## config.mk

```make
export PLATFORM = asap7
export DESIGN_NAME = id_stage_p
export DESIGN_NICKNAME = d
export VERILOG_FILES = /design/src/rtl/id_stage_p.sv
export SDC_FILE = /design/constraint.sdc
export NUM_CORES = 2
export LEC_CHECK = 0
export ABC_CLOCK_PERIOD_IN_PS = 10450
export BUFFER_PORTS_ARGS = -buffer_cell BUFx2_ASAP7_75t_R
export CORE_ASPECT_RATIO = 0.5
export CORE_UTILIZATION = 48
export CORNER = TC
export CTS_BUF_LIST = BUFx8_ASAP7_75t_R
export CTS_CLUSTER_DIAMETER = 10
export DETAILED_ROUTE_END_ITERATION = 6
export HOLD_SLACK_MARGIN = 6.0
export PLACE_DENSITY_LB_ADDON = 0.2
export SLEW_MARGIN = 20
export SYNTH_ARGS = -nofsm -noshare
export SYNTH_HDL_FRONTEND = slang
export SYNTH_SLANG_ARGS = --single-unit
```

## constraint.sdc

```tcl
# times in ps, capacitances in fF
create_clock -name clk -period 10450 [get_ports clk]
set_input_delay 2090 -clock clk [delete_from_list [all_inputs] [get_ports clk]]
set_output_delay 2090 -clock clk [all_outputs]
set_load 0.5 [all_outputs]
```

## src/rtl/id_stage_p.sv

```systemverilog
// id_stage_p: instruction-decode stage for the pipelined MIPS CPU.
//
// Decodes instr_d, reads the internal register file (with write-through
// bypass from writeback), resolves BEQ/BNE (and J/JAL/JR when enabled) in ID
// using forwarded compare operands, and drives the ID/EX pipeline register.
//
// Optional feature macro: ID_JUMP_EN
//   defined   -> J (op 02), JAL (op 03) and JR (funct 08) are decoded.
//   undefined -> those encodings flag illegal_d and decode as a NOP;
//                link_e never asserts.
//
// Ports
//   clk, reset               clock, asynchronous active-high reset
//   instr_d, pc_plus4_d      instruction in ID and its PC+4
//   valid_d                  instr_d is a real instruction
//   stall_d, flush_e         hold / bubble the ID/EX register (flush wins)
//   reg_write_w, write_reg_w, result_w   register file write port
//   fwd_a_d, fwd_b_d, alu_out_m          compare-operand forwarding
//   rs_d, rt_d               source fields to the hazard unit
//   pc_src_d, pc_target_d    fetch redirect request and address
//   illegal_d                unsupported encoding in ID
//   *_e                      ID/EX register outputs
module id_stage_p #(
  parameter int unsigned XLEN  = 32,
  parameter int unsigned NREGS = 32
) (
  input  logic                      clk,
  input  logic                      reset,
  input  logic [31:0]               instr_d,
  input  logic [XLEN-1:0]           pc_plus4_d,
  input  logic                      valid_d,
  input  logic                      stall_d,
  input  logic                      flush_e,
  input  logic                      reg_write_w,
  input  logic [$clog2(NREGS)-1:0]  write_reg_w,
  input  logic [XLEN-1:0]           result_w,
  input  logic                      fwd_a_d,
  input  logic                      fwd_b_d,
  input  logic [XLEN-1:0]           alu_out_m,
  output logic [4:0]                rs_d,
  output logic [4:0]                rt_d,
  output logic                      pc_src_d,
  output logic [XLEN-1:0]           pc_target_d,
  output logic                      illegal_d,
  output logic                      valid_e,
  output logic                      reg_write_e,
  output logic                      mem_to_reg_e,
  output logic                      mem_write_e,
  output logic                      alu_src_e,
  output logic                      reg_dst_e,
  output logic                      link_e,
  output logic [2:0]                alu_ctrl_e,
  output logic [4:0]                rs_e,
  output logic [4:0]                rt_e,
  output logic [4:0]                rd_e,
  output logic [4:0]                shamt_e,
  output logic [XLEN-1:0]           rd1_e,
  output logic [XLEN-1:0]           rd2_e,
  output logic [XLEN-1:0]           imm_e,
  output logic [XLEN-1:0]           pc_plus4_e
);

  localparam int unsigned RW = $clog2(NREGS);
  // Specifier bits that must be zero for the configured register count.
  localparam logic [4:0] HiMask = 5'(5'h1f << RW);

  // ALU codes
  localparam logic [2:0] AluAnd = 3'b000;
  localparam logic [2:0] AluOr  = 3'b001;
  localparam logic [2:0] AluAdd = 3'b010;
  localparam logic [2:0] AluSll = 3'b100;
  localparam logic [2:0] AluSrl = 3'b101;
  localparam logic [2:0] AluSub = 3'b110;
  localparam logic [2:0] AluSlt = 3'b111;

  typedef struct packed {
    logic            valid;
    logic            reg_write;
    logic            mem_to_reg;
    logic            mem_write;
    logic            alu_src;
    logic            reg_dst;
    logic            link;
    logic [2:0]      alu_ctrl;
    logic [4:0]      rs;
    logic [4:0]      rt;
    logic [4:0]      rd;
    logic [4:0]      shamt;
    logic [XLEN-1:0] rd1;
    logic [XLEN-1:0] rd2;
    logic [XLEN-1:0] imm;
    logic [XLEN-1:0] pc_plus4;
  } idex_t;

  // ---------------------------------------------------------------------------
  // Instruction fields
  // ---------------------------------------------------------------------------
  logic [5:0]      op;
  logic [5:0]      funct;
  logic [4:0]      rd_f;
  logic [4:0]      shamt_f;
  logic [XLEN-1:0] imm_ext;

  assign op      = instr_d[31:26];
  assign funct   = instr_d[5:0];
  assign rs_d    = instr_d[25:21];
  assign rt_d    = instr_d[20:16];
  assign rd_f    = instr_d[15:11];
  assign shamt_f = instr_d[10:6];
  assign imm_ext = {{(XLEN-16){instr_d[15]}}, instr_d[15:0]};

  // ---------------------------------------------------------------------------
  // Register file
  // ---------------------------------------------------------------------------
  logic [XLEN-1:0] regs_q [NREGS];
  logic [RW-1:0]   rs_idx;
  logic [RW-1:0]   rt_idx;
  logic            wr_en;
  logic [XLEN-1:0] rd1_v;
  logic [XLEN-1:0] rd2_v;

  assign rs_idx = rs_d[RW-1:0];
  assign rt_idx = rt_d[RW-1:0];
  assign wr_en  = reg_write_w && (write_reg_w != '0);

  always_ff @(posedge clk or posedge reset) begin
    if (reset) begin
      for (int i = 0; i < int'(NREGS); i++) begin
        regs_q[i] <= '0;
      end
    end else if (wr_en) begin
      regs_q[write_reg_w] <= result_w;
    end
  end

  // Write-through: a same-cycle write to the read index is returned directly.
  always_comb begin
    rd1_v = '0;
    rd2_v = '0;
    if (rs_idx != '0) begin
      rd1_v = (wr_en && (write_reg_w == rs_idx)) ? result_w : regs_q[rs_idx];
    end
    if (rt_idx != '0) begin
      rd2_v = (wr_en && (write_reg_w == rt_idx)) ? result_w : regs_q[rt_idx];
    end
  end

  // ---------------------------------------------------------------------------
  // Decode
  // ---------------------------------------------------------------------------
  logic       known;
  logic       use_rs;
  logic       use_rt;
  logic       use_rd;
  logic       dec_reg_write;
  logic       dec_mem_to_reg;
  logic       dec_mem_write;
  logic       dec_alu_src;
  logic       dec_reg_dst;
  logic       dec_link;
  logic [2:0] dec_alu_ctrl;
  logic       is_beq;
  logic       is_bne;
  logic       is_j;
  logic       is_jr;

  always_comb begin
    known          = 1'b0;
    use_rs         = 1'b0;
    use_rt         = 1'b0;
    use_rd         = 1'b0;
    dec_reg_write  = 1'b0;
    dec_mem_to_reg = 1'b0;
    dec_mem_write  = 1'b0;
    dec_alu_src    = 1'b0;
    dec_reg_dst    = 1'b0;
    dec_link       = 1'b0;
    dec_alu_ctrl   = AluAnd;
    is_beq         = 1'b0;
    is_bne         = 1'b0;
    is_j           = 1'b0;
    is_jr          = 1'b0;
    unique case (op)
      6'h00: begin
        use_rs = 1'b1;
        use_rt = 1'b1;
        use_rd = 1'b1;
        unique case (funct)
          6'h00: begin known = 1'b1; dec_alu_ctrl = AluSll; end
          6'h02: begin known = 1'b1; dec_alu_ctrl = AluSrl; end
          6'h20: begin known = 1'b1; dec_alu_ctrl = AluAdd; end
          6'h22: begin known = 1'b1; dec_alu_ctrl = AluSub; end
          6'h24: begin known = 1'b1; dec_alu_ctrl = AluAnd; end
          6'h25: begin known = 1'b1; dec_alu_ctrl = AluOr;  end
          6'h2a: begin known = 1'b1; dec_alu_ctrl = AluSlt; end
`ifdef ID_JUMP_EN
          6'h08: begin
            known  = 1'b1;
            is_jr  = 1'b1;
            use_rt = 1'b0;
            use_rd = 1'b0;
          end
`endif
          default: known = 1'b0;
        endcase
        if (known && !is_jr) begin
          dec_reg_write = 1'b1;
          dec_reg_dst   = 1'b1;
        end
      end
      6'h08, 6'h23: begin // ADDI, LW
        known          = 1'b1;
        use_rs         = 1'b1;
        use_rt         = 1'b1;
        dec_reg_write  = 1'b1;
        dec_alu_src    = 1'b1;
        dec_mem_to_reg = (op == 6'h23);
        dec_alu_ctrl   = AluAdd;
      end
      6'h2b: begin // SW
        known         = 1'b1;
        use_rs        = 1'b1;
        use_rt        = 1'b1;
        dec_mem_write = 1'b1;
        dec_alu_src   = 1'b1;
        dec_alu_ctrl  = AluAdd;
      end
      6'h04, 6'h05: begin // BEQ, BNE
        known        = 1'b1;
        use_rs       = 1'b1;
        use_rt       = 1'b1;
        is_beq       = (op == 6'h04);
        is_bne       = (op == 6'h05);
        dec_alu_ctrl = AluSub;
      end
`ifdef ID_JUMP_EN
      6'h02, 6'h03: begin // J, JAL
        known = 1'b1;
        is_j  = 1'b1;
        if (op == 6'h03) begin
          dec_reg_write = 1'b1;
          dec_reg_dst   = 1'b1;
          dec_link      = 1'b1;
        end
      end
`endif
      default: known = 1'b0;
    endcase
  end

  // A used specifier naming a register beyond NREGS is illegal.
  logic bad_spec;
  logic ctl_ok;

  assign bad_spec = (use_rs && ((rs_d & HiMask) != '0)) ||
                    (use_rt && ((rt_d & HiMask) != '0)) ||
                    (use_rd && ((rd_f & HiMask) != '0));
  // Bubbles (valid_d=0) are never flagged illegal.
  assign illegal_d = valid_d && (!known || bad_spec);
  assign ctl_ok    = valid_d && known && !bad_spec;

  // ---------------------------------------------------------------------------
  // Branch / jump resolution
  // ---------------------------------------------------------------------------
  logic [XLEN-1:0] cmp_a;
  logic [XLEN-1:0] cmp_b;
  logic            cmp_eq;
  logic [XLEN-1:0] br_target;

  assign cmp_a     = fwd_a_d ? alu_out_m : rd1_v;
  assign cmp_b     = fwd_b_d ? alu_out_m : rd2_v;
  assign cmp_eq    = (cmp_a == cmp_b);
  assign br_target = pc_plus4_d + (imm_ext << 2);

  assign pc_src_d = ctl_ok && ((is_beq && cmp_eq) || (is_bne && !cmp_eq) || is_j || is_jr);

`ifdef ID_JUMP_EN
  logic [XLEN-1:0] j_target;
  assign j_target = {pc_plus4_d[XLEN-1:28], instr_d[25:0], 2'b00};

  always_comb begin
    pc_target_d = br_target;
    if (is_jr) begin
      pc_target_d = cmp_a;
    end else if (is_j) begin
      pc_target_d = j_target;
    end
  end
`else
  assign pc_target_d = br_target;
`endif

  // ---------------------------------------------------------------------------
  // ID/EX register
  // ---------------------------------------------------------------------------
  idex_t idex_load;
  idex_t idex_d;
  idex_t idex_q;

  always_comb begin
    idex_load            = '0;
    idex_load.valid      = valid_d;
    idex_load.reg_write  = dec_reg_write & ctl_ok;
    idex_load.mem_to_reg = dec_mem_to_reg & ctl_ok;
    idex_load.mem_write  = dec_mem_write & ctl_ok;
    idex_load.alu_src    = dec_alu_src & ctl_ok;
    idex_load.reg_dst    = dec_reg_dst & ctl_ok;
    idex_load.link       = dec_link & ctl_ok;
    idex_load.alu_ctrl   = ctl_ok ? dec_alu_ctrl : AluAnd;
    idex_load.rs         = rs_d;
    idex_load.rt         = rt_d;
    // JAL writes its return address to r31.
    idex_load.rd         = (dec_link && ctl_ok) ? 5'd31 : rd_f;
    idex_load.shamt      = shamt_f;
    idex_load.rd1        = rd1_v;
    idex_load.rd2        = rd2_v;
    idex_load.imm        = imm_ext;
    idex_load.pc_plus4   = pc_plus4_d;
  end

  always_comb begin
    idex_d = idex_q;
    if (flush_e) begin
      idex_d = '0;
    end else if (!stall_d) begin
      idex_d = idex_load;
    end
  end

  always_ff @(posedge clk or posedge reset) begin
    if (reset) begin
      idex_q <= '0;
    end else begin
      idex_q <= idex_d;
    end
  end

  assign valid_e      = idex_q.valid;
  assign reg_write_e  = idex_q.reg_write;
  assign mem_to_reg_e = idex_q.mem_to_reg;
  assign mem_write_e  = idex_q.mem_write;
  assign alu_src_e    = idex_q.alu_src;
  assign reg_dst_e    = idex_q.reg_dst;
  assign link_e       = idex_q.link;
  assign alu_ctrl_e   = idex_q.alu_ctrl;
  assign rs_e         = idex_q.rs;
  assign rt_e         = idex_q.rt;
  assign rd_e         = idex_q.rd;
  assign shamt_e      = idex_q.shamt;
  assign rd1_e        = idex_q.rd1;
  assign rd2_e        = idex_q.rd2;
  assign imm_e        = idex_q.imm;
  assign pc_plus4_e   = idex_q.pc_plus4;

endmodule

```

==> impl_metrics.py <==
metrics = {
    "setup_path": {
        "worstSetupPathType": "input pin to output port",
        "cp_slowest_cell": "OA211x2",
        "rrSetupSlack_ps": 10097,
        "r2r-end": "rd1_e[18]$_DFFE_PP0P_",
        "critPathTopFamily": "buffers and inverters",
        "end_kind": "output port",
        "cp.depth": 18,
        "start_kind": "input pin",
        "cp.buffers_inverters": 7,
        "r2r_start": "regs_q[594]$_DFFE_PP0P_",
        "r2r_cells": 7,
        "crit_path_end": "pc_src_d",
        "cp_max_fo": 78,
        "crit_required_ps": 8360,
        "startpoint": "instr_d[21]",
        "critical_path.max_stage_delay_ps": 76,
        "arrival_ps": 2997,
        "path_cells": "BUFx8, BUFx10, BUFx24, BUFx6f, BUFx24, BUFx3, OA211x2, OA31x2, AO22x1, OR3x1, AO22x1, XOR2x2, OR2x2, OR5x1, OR4x1, OA21x2, OA211x2, BUFx2",
    },
    "pwr": {
        "p_leak_nw": 820,
        "vdd_drop_max_mv": 0.110,
        "power_mw": 0.407,
        "power.density_nw_per_um2": 349,
    },
    "global_route": {
        "grt_pass1_vias": 71700,
        "grt_max_degree": 168,
        "grt_pass1_wl_mm": 49.9,
        "grt_overflow": 0,
        "grt_usage_pct": 17.0,
    },
    "synth": {
        "synth_seq_cells": 1123,
        "yosysWarnings": 1,
        "synth.distinct_cells": 45,
        "synth_top_cell_by_area": "DFFASRHQNx1",
        "syn_area_sq_um": 1090,
        "syn-mean-instance-area_sq_um": 0.130,
        "async_flop_share_pct": 100,
        "synth_area_leaders": "DFFASRHQNx1 (39%), NAND2x1 (13%), OA21x2 (11%)",
        "yosysSeqAreaShare_pct": 39.1,
        "yosysMostFrequentCell": "NAND2x1",
        "synthDominantCellAreaShare_pct": 39.1,
        "synth_ff_type": "DFFASRHQNx1",
        "synthCells": 8354,
        "synth_top_cells_by_count": "NAND2x1 (1568), OA21x2 (1194), DFFASRHQNx1 (1123)",
    },
    "clock_tree": {
        "clockBufferDepth": 4,
        "cts_hold_buf": 0,
        "postCtsSetupBuffers": 0,
        "clock_sinks": 1123,
        "cts_tree": "done",
        "clkTransAtPathRegs_ps": 16,
        "clockRootBuffer": "BUFx8",
        "clock_latency_ps": 126,
        "cts_buffers": 142,
        "htreeDepth": 4,
        "cts_resized": 0,
    },
    "placed_design": {
        "port-buffer-count": 341,
        "place_congestion": 0.616,
        "place.detailed.hpwl_mm": 21.6,
        "placedCellCount": 9465,
    },
    "sta": {
        "relSlewSlack_pct": 8.62,
        "fmax_ghz": 0.197,
        "post-route-period-util_pct": 48.7,
        "tns_ps": 0,
        "drv_slew": 0,
        "skew_ps": 8.75,
        "rsz0062_at_grt": "no",
        "finalSetupViolations": 0,
        "max_slew.worst_pin.slew_ps": 292,
        "hold_viol_final": 0,
        "fin_crit_ps": 5087,
    },
    "floorplanning": {
        "core_area_sq_um": 2250,
        "die_x_microns": 69.3,
        "start_util_pct": 48.3,
        "row_count": 124,
        "ios": 343,
        "die_area_sq_um": 2470,
        "dieHeight_microns": 35.7,
    },
    "finish": {
        "syn_to_final_growth_pct": 7.08,
        "final_cells": 9710,
        "num-nets-final": 9397,
        "drive_gt1_share_pct": 35.3,
        "antenna_cells": 0,
    },
    "detailed_routing": {
        "drt-initial-drc-count": 2774,
        "wl_mm": 36.3,
        "vias": 88900,
        "vias_per_cell": 9.15,
        "drc_errors": 0,
        "ant_nets": 0,
        "drtPass1Iterations": 7,
        "wl_per_cell_microns": 3.74,
    },
    "flow_run": {
        "cap_violations": 0,
    },
    "worst_hold_path": {
        "hold_class": "register to register",
        "min_from": "alu_ctrl_e[2]$_DFFE_PP0P_",
    },
    "outcome": {
        "status": "complete, no violations",
    },
}
## layout make-up
class | count | area (sq um)
clock inverters | 48 | 2.32
inverters | 682 | 30.2
fillers | 11800 | 1090
repair buffers | 509 | 48.7
tie cells | 1124 | 49.2
well taps | 374 | 10.9
multi-input cells | 5673 | 567
flip-flops and latches | 1123 | 426
clock buffers | 177 | 31.0
## worst min path at each step
stage | depth (start not counted) | endpoint | slack (ps)
floorplan | 1 | rd1_e[8]$_DFFE_PP0P_ | 55
global placement | 1 | alu_ctrl_e[2]$_DFFE_PP0P_ | 56
detailed placement | 1 | rd1_e[0]$_DFFE_PP0P_ | 59
CTS | 1 | rd1_e[0]$_DFFE_PP0P_ | 58
global route | 1 | rd1_e[4]$_DFFE_PP0P_ | 60
finish | 1 | alu_ctrl_e[2]$_DFFE_PP0P_ | 59
## cells in the final DEF (no fill, tap or decap), types with 14 or more instances in the layout
cell         Yosys  routed
MAJx2           15      15
OA33x2          20      20
BUFx8            0     181
AO21x1         662     662
AO22x1          41      41
AO221x1         44      44
OAI21x1         20      20
DFFASRHQNx1   1123    1123
AND2x2         258     258
INVx1          679     709
XNOR2x2         48      48
OR4x1           21      21
TIEHIx1          1    1123
AO32x1          46      46
NOR2x1          86      86
OR2x2           71      71
BUFx24           0      14
AND4x1          24      24
OA21x2        1194    1194
BUFx6f           8      30
INVx2            3      14
NAND2x1       1568    1568
OR3x1          337     337
AOI211x1        29      29
AND3x1         104     104
BUFx2          807     335
OA211x2        905     905
BUFx3           58     113
XOR2x2          46      46
AOI21x1         39      39
OAI22x1         22      22
OR5x1           14      14
## state kept, by name, summed over array words and instances, names as in the netlist, 3 cells and up
| name | count |
|---|---|
| alu_ctrl_e | 3 |
| imm_e | 12 |
| rs_e | 5 |
| shamt_e | 4 |
| rd1_e | 32 |
| pc_plus4_e | 32 |
| regs_q | 992 |
| rd2_e | 32 |
| rt_e | 5 |
## through the flow
stage | setup WS, ps | hold slack [ps] | instance area [sq um] | utilization, %
2_1_floorplan | 5202 | 55.0 | 1140 | -
3_3_place_gp | 5403 | 56.5 | 1120 | 49.9
3_5_place_dp | 5400 | 58.7 | 1120 | 49.9
4_1_cts | 5401 | 58.4 | 1160 | 51.4
5_1_grt | 5386 | 59.6 | 1170 | 51.7
6_report | 5363 | 58.7 | 1170 | 51.7
## routing by layer
layer	global-route usage [%]	vias up	wire (microns)
M1	-	29200	-
M2	39.7	49700	11600
M3	31.5	9109	16000
M4	9.88	809	7730
M5	2.77	28	950
M6	0.0175	2	30
M7	0	-	3
## cells by family (layout without fill, tap and decap cells)
logic type / after synthesis / count (layout) / share of synthesized area, %
other: 2 / 1124 / 0.00804
AO/OA/AOI/OAI: 3067 / 3067 / 30.3
flip-flops: 1123 / 1123 / 39.1
buffers and inverters: 1556 / 1416 / 8.74
adder cells (fa/ha/maj): 16 / 16 / 0.200
XOR/XNOR: 95 / 95 / 1.40
AND/OR/NAND/NOR: 2495 / 2495 / 20.2
## where the power goes
| group | switching, mW | internal, mW | total (mW) |
|---|---|---|---|
| Combinational | 0.0615 | 0.0728 | 0.135 |
| Sequential | 0.0199 | 0.146 | 0.166 |
| Clock | 0.0485 | 0.0581 | 0.107 |
| Total | 0.130 | 0.276 | 0.407 |
Power figures use the tool's default switching activity.
